$ cat src/rtl/mem_fill_xcel_pkg.sv
// Shared types and constants for the memory-fill accelerator.
package mem_fill_xcel_pkg;

    // Control FSM states.
    typedef enum logic [1:0] {
        IDLE  = 2'd0,
        WRITE = 2'd1,
        DONE  = 2'd2
    } fill_state_t;

    // Byte distance between consecutive 32-bit words.
    localparam logic [15:0] FILL_ADDR_INCR = 16'd4;

    // Word-align a byte address by clearing its two low bits.
    function automatic logic [15:0] word_align(input logic [15:0] addr);
        return {addr[15:2], 2'b00};
    endfunction

endpackage

$ cat src/rtl/mem_fill_xcel_if.sv
// Memory write port shared by the fill accelerator and the test memory.
//
// Handshake: the master raises mem_val with mem_addr/mem_wdata stable and
// holds all three unchanged until a cycle in which mem_rdy is also high.
// A write is transferred on every rising edge where mem_val && mem_rdy.
// The slave may drive mem_rdy independently of mem_val.
interface mem_fill_xcel_if;
    logic        mem_val;
    logic [31:0] mem_addr;
    logic [31:0] mem_wdata;
    logic        mem_rdy;

    modport master (
        output mem_val,
        output mem_addr,
        output mem_wdata,
        input  mem_rdy
    );

    modport slave (
        input  mem_val,
        input  mem_addr,
        input  mem_wdata,
        output mem_rdy
    );
endinterface

$ cat src/rtl/mem_fill_xcel_dpath.sv
// Datapath for the fill accelerator: address, data, step and remaining-count
// registers plus the increment logic and the last-word compare.
module mem_fill_xcel_dpath
    import mem_fill_xcel_pkg::*;
(
    input  logic        clk,
    input  logic        rst,
    input  logic        load,
    input  logic        advance,
    input  logic [15:0] in_base,
    input  logic [6:0]  in_size,
    input  logic [31:0] in_value,
    input  logic [31:0] in_step,
    output logic [15:0] addr,
    output logic [31:0] data,
    output logic        last
);

    logic [15:0] addr_reg;
    logic [31:0] data_reg;
    logic [31:0] step_reg;
    logic [6:0]  rem_reg;

    // Latch a new command on load, otherwise step to the next word on advance.
    always_ff @(posedge clk or negedge rst) begin
        if (!rst) begin
            addr_reg <= '0;
            data_reg <= '0;
            step_reg <= '0;
            rem_reg  <= '0;
        end else if (load) begin
            addr_reg <= word_align(in_base);
            data_reg <= in_value;
            step_reg <= in_step;
            rem_reg  <= in_size;
        end else if (advance) begin
            // Both adders wrap naturally at their register width.
            addr_reg <= addr_reg + FILL_ADDR_INCR;
            data_reg <= data_reg + step_reg;
            rem_reg  <= rem_reg - 7'd1;
        end
    end

    assign addr = addr_reg;
    assign data = data_reg;
    assign last = (rem_reg == 7'd1);

endmodule

$ cat src/rtl/mem_fill_xcel.sv
// Memory-fill accelerator: on go, writes in_size words of an arithmetic
// sequence to consecutive word addresses and pulses done when finished.
module mem_fill_xcel
    import mem_fill_xcel_pkg::*;
(
    input  logic                clk,
    input  logic                rst,
    input  logic                go,
    input  logic [15:0]         in_base,
    input  logic [6:0]          in_size,
    input  logic [31:0]         in_value,
    input  logic [31:0]         in_step,
    mem_fill_xcel_if.master     mem,
    output logic                busy,
    output logic                done,
    output fill_state_t         dbg_state
);

    fill_state_t state;
    logic        mem_val_q;
    logic        load;
    logic        advance;
    logic        last;
    logic [15:0] addr;
    logic [31:0] data;

    // A command is taken only in IDLE; a word moves only on a handshake.
    assign load    = (state == IDLE) && go;
    assign advance = (state == WRITE) && mem.mem_rdy;

    mem_fill_xcel_dpath u_dpath (
        .clk      (clk),
        .rst      (rst),
        .load     (load),
        .advance  (advance),
        .in_base  (in_base),
        .in_size  (in_size),
        .in_value (in_value),
        .in_step  (in_step),
        .addr     (addr),
        .data     (data),
        .last     (last)
    );

    // Control FSM with registered mem_val/busy/done outputs.
    always_ff @(posedge clk or negedge rst) begin
        if (!rst) begin
            state     <= IDLE;
            mem_val_q <= 1'b0;
            busy      <= 1'b0;
            done      <= 1'b0;
        end else begin
            case (state)
                IDLE: begin
                    done <= 1'b0;
                    if (go) begin
                        busy <= 1'b1;
                        if (in_size != 7'd0) begin
                            state     <= WRITE;
                            mem_val_q <= 1'b1;
                        end else begin
                            // Empty command completes without any write.
                            state <= DONE;
                            done  <= 1'b1;
                        end
                    end
                end
                WRITE: begin
                    if (mem.mem_rdy && last) begin
                        state     <= DONE;
                        mem_val_q <= 1'b0;
                        done      <= 1'b1;
                    end
                end
                DONE: begin
                    state <= IDLE;
                    done  <= 1'b0;
                    busy  <= 1'b0;
                end
                default: begin
                    state     <= IDLE;
                    mem_val_q <= 1'b0;
                    busy      <= 1'b0;
                    done      <= 1'b0;
                end
            endcase
        end
    end

    assign mem.mem_val   = mem_val_q;
    assign mem.mem_addr  = {16'b0, addr};
    assign mem.mem_wdata = data;
    assign dbg_state     = state;

endmodule

$ cat src/flat_wrapper.sv
// flat-port wrapper written by rule: the top's interface ports become plain ports
module mem_fill_xcel_flat import mem_fill_xcel_pkg::*;
  (clk, rst, go, in_base, in_size, in_value, in_step, busy, done, dbg_state, mem_mem_val, mem_mem_addr, mem_mem_wdata, mem_mem_rdy);
  mem_fill_xcel_if mem_i ();
  input  logic clk;
  input  logic rst;
  input  logic go;
  input  logic [15:0] in_base;
  input  logic [6:0] in_size;
  input  logic [31:0] in_value;
  input  logic [31:0] in_step;
  output logic busy;
  output logic done;
  output fill_state_t dbg_state;
  output wire logic [$bits(mem_i.mem_val)-1:0] mem_mem_val;
  output wire logic [$bits(mem_i.mem_addr)-1:0] mem_mem_addr;
  output wire logic [$bits(mem_i.mem_wdata)-1:0] mem_mem_wdata;
  input wire logic [$bits(mem_i.mem_rdy)-1:0] mem_mem_rdy;
  assign mem_mem_val = mem_i.mem_val;
  assign mem_mem_addr = mem_i.mem_addr;
  assign mem_mem_wdata = mem_i.mem_wdata;
  assign mem_i.mem_rdy = mem_mem_rdy;
  mem_fill_xcel u_core (.clk(clk), .rst(rst), .go(go), .in_base(in_base), .in_size(in_size), .in_value(in_value), .in_step(in_step), .mem(mem_i), .busy(busy), .done(done), .dbg_state(dbg_state));
endmodule
$ cat config.mk
export PLATFORM = ihp-sg13g2
export DESIGN_NAME = mem_fill_xcel_flat
export DESIGN_NICKNAME = d
export VERILOG_FILES = /design/src/rtl/mem_fill_xcel_pkg.sv /design/src/rtl/mem_fill_xcel_if.sv /design/src/rtl/mem_fill_xcel_dpath.sv /design/src/rtl/mem_fill_xcel.sv /design/src/flat_wrapper.sv
export SDC_FILE = /design/constraint.sdc
export NUM_CORES = 1
export LEC_CHECK = 0
export BUFFER_PORTS_ARGS = -buffer_cell sg13g2_buf_4
export CORE_MARGIN = 25
export CORE_UTILIZATION = 51
export CTS_BUF_LIST = sg13g2_buf_8
export DETAILED_ROUTE_END_ITERATION = 6
export PLACE_DENSITY = 0.8
export SYNTH_ARGS = -nofsm -noshare
export SYNTH_HDL_FRONTEND = slang
export SYNTH_SLANG_ARGS = --single-unit
$ cat constraint.sdc
create_clock -name clk -period 2.1 [get_ports clk]
set_input_delay 0.315 -clock clk [delete_from_list [all_inputs] [get_ports clk]]
set_output_delay 0.315 -clock clk [all_outputs]
set_load 0.005 [all_outputs]
Yosys cells after proc, flatten, opt, wreduce, memory -nomap -nowiden
Cells that the tools add are included.
- add/subtract/negate cells: 3
- eq/ne operators: 6
- multiplexer cells: 20
- bitwise gates (word level): 2
- reductions and logical operators: 9
- operator list (cell ; number):
    two-way mux 32 bit ; 2
    adder 32 bit ; 1
    two-way mux 16 bit ; 2
    adder 16 x 3 -> 16 bit, second input constant ; 1
    two-way mux 7 bit ; 2
    equality test 7 x 1 -> 1 bit, second input constant ; 1
    two-way mux 1 bit ; 7
    nonzero test 7 bit ; 1
    subtractor 7 x 1 -> 7 bit, second input constant ; 1
    two-way mux 2 bit ; 3
    inequality test 2 bit, second input constant ; 3
    one-hot mux 1 bit (2 select lines) ; 2
    one-hot mux 2 bit (2 select lines) ; 1
    AND reduction 2 bit ; 2
    AND reduction 4 bit ; 1
    logical AND 1 bit ; 3
    one-hot mux 1 bit (3 select lines) ; 1
    equality test 2 x 1 -> 1 bit, second input constant ; 1
    equality test 2 bit, second input constant ; 1
    logical NOT 2 bit ; 1
    NOT 1 bit ; 2
    nonzero test 2 bit ; 1
- register bits: 92
- input bits: 91
- output and inout port bits: 69
- logic and storage cells: 48

Longest topological paths before layout
Gate-level depths: netlist of the first run.
- word-level depth: 4
- gate-level depth with buffers: 14
- mapped depth without buffers: 11

Modules after synthesis
Synthesis of the first run repeated with hierarchy kept, for this count alone.
- cells, all modules: 710
- area total of the unflattened synthesis: 10688.4 um2
- modules (own cells, without submodules) (module ; instances ; cells each ; area each (um2) ; sequential area each (um2)):
    mem_fill_xcel_dpath ; 1 ; 666 ; 10124.2 ; 4164.0
    mem_fill_xcel ; 1 ; 44 ; 564.3 ; 244.9

Least setup slack after synthesis of the first run
OpenSTA, ideal clock, no wires.
- kind: flip-flop to flip-flop
- start: reg u_core.u_dpath.data_reg[11], in the netlist u_core.u_dpath.data[11]
- end: reg u_core.u_dpath.data_reg[31], in the netlist u_core.u_dpath.data[31]
- library setup time: 0.124 ns
- arrival: 1.968 ns
- required time: 1.976 ns
- slack: 0.008 ns
- cell stages (with the launch flop): 15
- buffers on the path: 3
- period minus slack after synthesis: 2.092 ns
- cell sequence: dfrbpq_1 -> buf_2 -> xnor2_1 -> nor4_2 -> a22oi_1 -> o21ai_1 -> o21ai_1 -> a221oi_1 -> buf_4 -> o21ai_1 -> nand4_1 -> buf_4 -> mux2_1 -> or4_1 -> or4_1
- word-level cells in the longest chain between the ends: 3
- ends and longest elaborated chain (element ; RTL line ; text):
    start: declaration ; mem_fill_xcel_dpath.sv:20 ; logic [31:0] data_reg;
    start signal: assignment ; mem_fill_xcel_dpath.sv:33 ; data_reg <= in_value;
    start signal: assignment ; mem_fill_xcel_dpath.sv:39 ; data_reg <= data_reg + step_reg;
    adder 32 bit ; mem_fill_xcel_dpath.sv:39 ;
    two-way mux 32 bit ; mem_fill_xcel_dpath.sv:36 ; end else if (advance) begin
    two-way mux 32 bit ; mem_fill_xcel_dpath.sv:31 ; end else if (load) begin
No other way between the ends. The select of a mux whose other input is x is not followed.
A chain may end at the register's enable or synchronous reset.

Worst setup path after layout of the first run
- start: reg u_core.u_dpath.step_reg[13]
- end: reg u_core.u_dpath.data_reg[31], in the netlist u_core.u_dpath.data[31]
- word-level cells in the longest chain between the ends: 3
- ends and longest elaborated chain (element ; RTL line ; text):
    start: declaration ; mem_fill_xcel_dpath.sv:21 ; logic [31:0] step_reg;
    start signal: assignment ; mem_fill_xcel_dpath.sv:34 ; step_reg <= in_step;
    adder 32 bit ; mem_fill_xcel_dpath.sv:39 ;
    two-way mux 32 bit ; mem_fill_xcel_dpath.sv:36 ;
    two-way mux 32 bit ; mem_fill_xcel_dpath.sv:31 ;
No other way between the ends. The select of a mux whose other input is x is not followed.

==> results.sh, run 1 <==
export IMPL_post_synth_top_area_cell="sg13g2_dfrbpq_1"
export IMPL_finalCritPeriodShare_pct=101.4
export IMPL_clock_skew_ns=0.007113
export IMPL_die_h_um=194.6
export IMPL_comb_power_share_pct=46.1
export IMPL_ys_seq_area_share_pct=41.33
export IMPL_p_leak_uw=0.5112
export IMPL_p_switching_uw=3244
export IMPL_tapcell_inserted=0
export IMPL_gp_congestion=0.5338
export IMPL_number_of_instances_in_the_synthesized_netlist=714
export IMPL_pwr_cell_area_nw_per_um2=715.8
export IMPL_critPathCaptureType="flip-flop"
export IMPL_antenna_found_initial=0
export IMPL_drc=0
export IMPL_clockBufferDepth=2
export IMPL_yosysWarningCount=1
export IMPL_synth_top_cells_by_area="sg13g2_dfrbpq_1 (41%), sg13g2_o21ai_1 (6.4%), sg13g2_xnor2_1 (6.3%), sg13g2_nand2_1 (5.5%), sg13g2_nor2_1 (4.6%)"
export IMPL_vias_per_cell=5.987
export IMPL_area_of_the_die_sq_um=37880
export IMPL_synth_top_cell_area_share_pct=41.33
export IMPL_power_clock_fraction_pct=10.8
export IMPL_tritoncts_clock_tree="done"
export IMPL_synth_ff_latch_count=90
export IMPL_first_global_vias=5608
export IMPL_fin_hold_ws_ns=0.2446
export IMPL_route_final_wire_length_um=24930
export IMPL_chipWidth_um=194.6
export IMPL_slew_limit_headroom_pct=86.40
export IMPL_fp_row_count=37
export IMPL_clock_latency_reported_for_the_late_side_of_the_worst_skew_pair_ns=0.23
export IMPL_syn_area_per_cell_sq_um=14.94
export IMPL_drv_fanout=1
export IMPL_tritoncts_num_sinks=90
export IMPL_drv_slew=0
export IMPL_highest_achievable_clock_rate_ghz=0.4695
export IMPL_worstMarginPinSlew_ns=0.3411
export IMPL_layout_cells_most_common="sg13g2_buf_4"
export IMPL_htree_num_levels=4
export IMPL_grtUsageTotal_pct=8.590
export IMPL_timing_max_cap_violations=0
export IMPL_finalHoldViolCount=0
export IMPL_layout_nets=1017
export IMPL_yosys_cell_types_count=38
export IMPL_run_status="finished with violations"
export IMPL_min_path_type="in -> reg"
export IMPL_worst_setup_hold_path_clk_slew_ns=0.03
export IMPL_setup_slack_after_placement_ns=-0.06843
export IMPL_power_share_sequential_pct=43.0
export IMPL_hold_bufs_inserted_after_cts=0
export IMPL_port_buffers=139
export IMPL_clock_root_buffer="sg13g2_buf_8"
export IMPL_routed_via_count=5568
export IMPL_wire_length_of_the_first_global_routing_pass_um=38150
export IMPL_layout_common_cells="sg13g2_buf_4 (139), sg13g2_buf_1 (89), sg13g2_nand2_1 (81), sg13g2_dfrbpq_1 (81), sg13g2_o21ai_1 (75)"
export IMPL_ant_nets=0
export IMPL_finalSetupViolCount=1
export IMPL_top_level_ports=160
export IMPL_worstPathArrival_ns=2.24
export IMPL_placeableCoreArea_sq_um=20140
export IMPL_tritoncts_num_buffers=17
export IMPL_detailedRoute_firstIterationViolations=403
export IMPL_post_route_min_period_ns=2.130
export IMPL_cell_internal_pwr_uw=6372
export IMPL_violations="fanout limit, setup timing"
export IMPL_synth_area_sq_um=10670
export IMPL_diodes=0
export IMPL_final_layout_size_suffix_gt1_share_pct=21.72
export IMPL_start_util_pct=52.97
export IMPL_max_vdd_ir_drop_v=0.009476
export IMPL_timing_critical_path_from_type="flip-flop"
export IMPL_worst_path_max_fanout=5
export IMPL_routedWlPerCell_um=26.81
export IMPL_grt_overflow_total=0
export IMPL_final_setup_worst_slack_ns=-0.03014
export IMPL_critical_path_class="reg -> reg"
export IMPL_pin_count_of_the_biggest_net_entering_global_routing=17
export IMPL_detailed_place_hpwl_um=20210
export IMPL_unrepaired_setup_endpoints_after_global_routing="yes"
export IMPL_drt_pass1_iterations=5
export IMPL_dominantRegCellSynth="sg13g2_dfrbpq_1"
export IMPL_worst_ep_required_time_ns=2.21
export IMPL_switching_share_pct=33.73
export IMPL_areaGrowthSynthToFinish_pct=25.92
## layer usage
metal	up-vias	part of all wire, %	GRT usage [%]	routed length (um)
Metal2	2510	55	22.80	13840
Metal1	2893	-	-	-
Metal3	162	41	12.60	10210
Metal5	-	0.20	0	49
Metal4	3	3.4	0.08005	839
## cells by family after synthesis
kind of cell              after synthesis  synth area share [%]
AOI/OAI and AO/OA                     152                 14.23
xor gates and xnor gates               66                 8.980
buffers and inverters                  97                 7.790
DFF                                    90                 41.33
muxes                                  25                 4.269
other                                   1               0.06803
and+or+nand+nor                       283                 23.33
## synth_stat cells (all sizes together) (3+ instances only)
library cell,count
buf,70
nand3b,11
or2,16
a21o,10
inv,27
nor2,69
xor2,20
xnor2,46
nor2b,5
nand3,22
nand4,11
nand2b,3
a22oi,15
nand2,81
or3,6
nor4,7
and3,11
dfrbpq,90
a221oi,12
o21ai,75
a21oi,40
and2,20
mux2,25
nor3,14
or4,4
and4,3
## worst paths after layout
| check | from | endpoint | slack [ns] | cells past startpoint |
|---|---|---|---|---|
| worst max-delay path | u_core.u_dpath.step_reg[13]$_DFFE_PN0P_ | u_core.u_dpath.data[31]$_DFFE_PN0P_ | -0.03 | 14 |
| worst min-delay path | in_step[19] | u_core.u_dpath.step_reg[19]$_DFFE_PN0P_ | 0.24 | 3 |
| worst max register to register | u_core.u_dpath.step_reg[13]$_DFFE_PN0P_ | u_core.u_dpath.data[31]$_DFFE_PN0P_ | -0.03 | 14 |
| worst min register to register | u_core.mem.mem_val$_DFFE_PN0P_ | u_core.mem.mem_val$_DFFE_PN0P_ | 0.29 | 2 |
| max in group asynchronous | rst | u_core.u_dpath.step_reg[5]$_DFFE_PN0P_ | 1.14 | 4 |
| min in group asynchronous | rst | u_core.u_dpath.step_reg[31]$_DFFE_PN0P_ | 0.30 | 1 |
## final cells by class
cell class	count	area [sq um]
inverters	27	148.8
repair buffers	246	2827
flip-flops and latches	90	4425
fillers	1002	6706
clock buffers	17	401.0
clock inverters	6	32.66
tie cells	18	130.6
multi-input cells	526	5469
## per-stage QoR
step | setup TNS (ns) | total power, uW | utilization [%] | std cells | instance area, sq um
after floorplan | 0 | 7009 | - | 731 | 10790
after global placement | 0 | 8186 | 63.47 | 888 | 12780
after detailed placement | -0.06843 | 8382 | 63.47 | 888 | 12780
after CTS | 0 | 9518 | 66.04 | 920 | 13300
after global routing | -0.2087 | 10260 | 66.70 | 930 | 13430
final | -0.03014 | 9616 | 66.70 | 930 | 13430
## power by group through the flow
stage / Clock, uW / Combinational, uW / Sequential [uW]
final: 1040 / 4440 / 4140
after global routing: 1130 / 4900 / 4230
after CTS: 1060 / 4330 / 4120
after detailed placement: 0 / 4240 / 4140
after global placement: 0 / 4090 / 4100
after floorplan: 0 / 3080 / 3920
## what timing repair did
item,4_1_cts,5_1_grt
setup endpoints to repair,2,11
gates resized for setup,7,18
pin swaps,10,16
setup buffers,10,10
## worst max-delay path, cell delays in order (launching register included)
cell and delay (ns):
sg13g2_dfrbpq_2 0.20, sg13g2_buf_1 0.07, sg13g2_and2_1 0.09, sg13g2_a221oi_1 0.16
sg13g2_or2_1 0.11, sg13g2_o21ai_1 0.08, sg13g2_o21ai_1 0.12, sg13g2_buf_2 0.12
sg13g2_a221oi_1 0.10, sg13g2_o21ai_1 0.16, sg13g2_nand4_1 0.21, sg13g2_buf_2 0.16
sg13g2_a21o_1 0.13, sg13g2_and4_1 0.10, sg13g2_or4_1 0.20
Power figures use the tool's default switching activity.
==> run 2: changes to the inputs <==
Settings changed: PLACE_DENSITY 0.8 to 0.78, SKIP_CTS_REPAIR_TIMING from default to 1.
==> results.sh, run 2 (synthesized netlist as in run 1, its figures left out) <==
export IMPL_finalSetupViolCount=0
export IMPL_clock_skew_ns=0.003663
export IMPL_highest_achievable_clock_rate_ghz=0.4797
export IMPL_layout_cells_most_common="sg13g2_buf_4"
export IMPL_tritoncts_num_sinks=90
export IMPL_comb_power_share_pct=45.9
export IMPL_timing_critical_path_from_type="flip-flop"
export IMPL_port_buffers=139
export IMPL_die_h_um=194.6
export IMPL_final_layout_size_suffix_gt1_share_pct=20.69
export IMPL_htree_num_levels=4
export IMPL_layout_nets=1010
export IMPL_post_route_min_period_ns=2.085
export IMPL_route_final_wire_length_um=24650
export IMPL_fp_row_count=37
export IMPL_first_global_vias=5512
export IMPL_grt_overflow_total=0
export IMPL_routedWlPerCell_um=26.71
export IMPL_tritoncts_clock_tree="done"
export IMPL_final_setup_worst_slack_ns=0.01524
export IMPL_worst_path_max_fanout=5
export IMPL_setup_slack_after_placement_ns=-0.001455
export IMPL_finalCritPeriodShare_pct=99.27
export IMPL_gp_congestion=0.5476
export IMPL_timing_max_cap_violations=0
export IMPL_clock_root_buffer="sg13g2_buf_8"
export IMPL_drv_slew=0
export IMPL_finalHoldViolCount=0
export IMPL_pin_count_of_the_biggest_net_entering_global_routing=17
export IMPL_ant_nets=0
export IMPL_area_of_the_die_sq_um=37880
export IMPL_slew_limit_headroom_pct=85.46
export IMPL_diodes=0
export IMPL_max_vdd_ir_drop_v=0.009484
export IMPL_worstPathArrival_ns=2.19
export IMPL_drv_fanout=1
export IMPL_p_leak_uw=0.5147
export IMPL_tapcell_inserted=0
export IMPL_violations="fanout limit"
export IMPL_switching_share_pct=33.69
export IMPL_worstMarginPinSlew_ns=0.3645
export IMPL_min_path_type="in -> reg"
export IMPL_drt_pass1_iterations=5
export IMPL_power_share_sequential_pct=43.2
export IMPL_layout_common_cells="sg13g2_buf_4 (140), sg13g2_buf_1 (91), sg13g2_dfrbpq_1 (82)"
export IMPL_detailedRoute_firstIterationViolations=348
export IMPL_p_switching_uw=3234
export IMPL_fin_hold_ws_ns=0.2434
export IMPL_power_clock_fraction_pct=10.9
export IMPL_cell_internal_pwr_uw=6364
export IMPL_grtUsageTotal_pct=8.484
export IMPL_drc=0
export IMPL_worst_setup_hold_path_clk_slew_ns=0.03
export IMPL_worst_ep_required_time_ns=2.21
export IMPL_critPathCaptureType="flip-flop"
export IMPL_clockBufferDepth=2
export IMPL_critical_path_class="reg -> reg"
export IMPL_areaGrowthSynthToFinish_pct=25.41
export IMPL_clock_latency_reported_for_the_late_side_of_the_worst_skew_pair_ns=0.23
export IMPL_detailed_place_hpwl_um=20030
export IMPL_unrepaired_setup_endpoints_after_global_routing="yes"
export IMPL_run_status="finished with violations"
export IMPL_chipWidth_um=194.6
export IMPL_top_level_ports=160
export IMPL_antenna_found_initial=0
export IMPL_wire_length_of_the_first_global_routing_pass_um=37560
export IMPL_pwr_cell_area_nw_per_um2=717.5
export IMPL_routed_via_count=5606
export IMPL_tritoncts_num_buffers=17
export IMPL_vias_per_cell=6.074
export IMPL_start_util_pct=52.97
export IMPL_placeableCoreArea_sq_um=20140
## run 2: changes by cell type in the layout (fill, tap and decap cells not counted), sizes merged
| cell | before | now |
|---|---|---|
| buf | 263 | 256 |
## run 2: final timing paths
check	cells after the start	end	startpoint	slack [ns]
max	13	u_core.u_dpath.data[31]$_DFFE_PN0P_	u_core.u_dpath.data[10]$_DFFE_PN0P_	0.02
min	3	u_core.u_dpath.data[9]$_DFFE_PN0P_	in_value[9]	0.24
max reg2reg	13	u_core.u_dpath.data[31]$_DFFE_PN0P_	u_core.u_dpath.data[10]$_DFFE_PN0P_	0.02
min reg2reg	2	u_core.mem.mem_val$_DFFE_PN0P_	u_core.mem.mem_val$_DFFE_PN0P_	0.30
max in group asynchronous	4	u_core.u_dpath.data[0]$_DFFE_PN0P_	rst	1.16
min in group asynchronous	1	u_core.u_dpath.data[18]$_DFFE_PN0P_	rst	0.31
## run 2: stage by stage
step	cells	utilization [%]	total power, uW	TNS (ns)	area [sq um]
6_report	923	66.43	9599	0	13380
5_1_grt	923	66.43	10240	-0.2356	13380
4_1_cts	910	65.61	9444	-0.02450	13210
3_5_place_dp	887	63.46	8377	-0.001455	12780
3_3_place_gp	887	63.46	8192	0	12780
2_1_floorplan	731	-	7009	0	10790
## run 2: worst max-delay path, cell delays in order, from the launching register on
cell and delay, ns:
sg13g2_dfrbpq_1 0.21, sg13g2_xnor2_1 0.14, sg13g2_nor4_2 0.16, sg13g2_buf_2 0.12, sg13g2_nand3_1 0.09, sg13g2_a21oi_2 0.11, sg13g2_o21ai_1 0.12, sg13g2_a221oi_1 0.25
sg13g2_o21ai_1 0.13, sg13g2_nand4_1 0.10, sg13g2_buf_2 0.11, sg13g2_a21o_1 0.12, sg13g2_a221oi_1 0.08, sg13g2_or4_1 0.21
## run 2: power groups by stage
stage                     sequential (uW)  combinational (uW)  clock [uW]
after global routing                 4240                4860        1140
after detailed placement             4150                4220           0
final                                4150                4410        1040
after CTS                            4130                4260        1060
after global placement               4100                4090           0
after floorplan                      3920                3080           0
## run 2: final cells by class
cell class / count / area, sq um
timing repair buffer: 239 / 2780
sequential: 90 / 4424
clock inverter: 6 / 32.66
fill: 993 / 6760
multi-input combinational: 526 / 5463
clock buffer: 17 / 401.0
tie: 18 / 130.6
inverter: 27 / 148.8
## run 2: routing by layer
layer / wire length [um] / global-route usage [%]
Metal5: 0 / 0
Metal4: 821 / 0
Metal3: 10420 / 12.67
Metal2: 13410 / 22.31
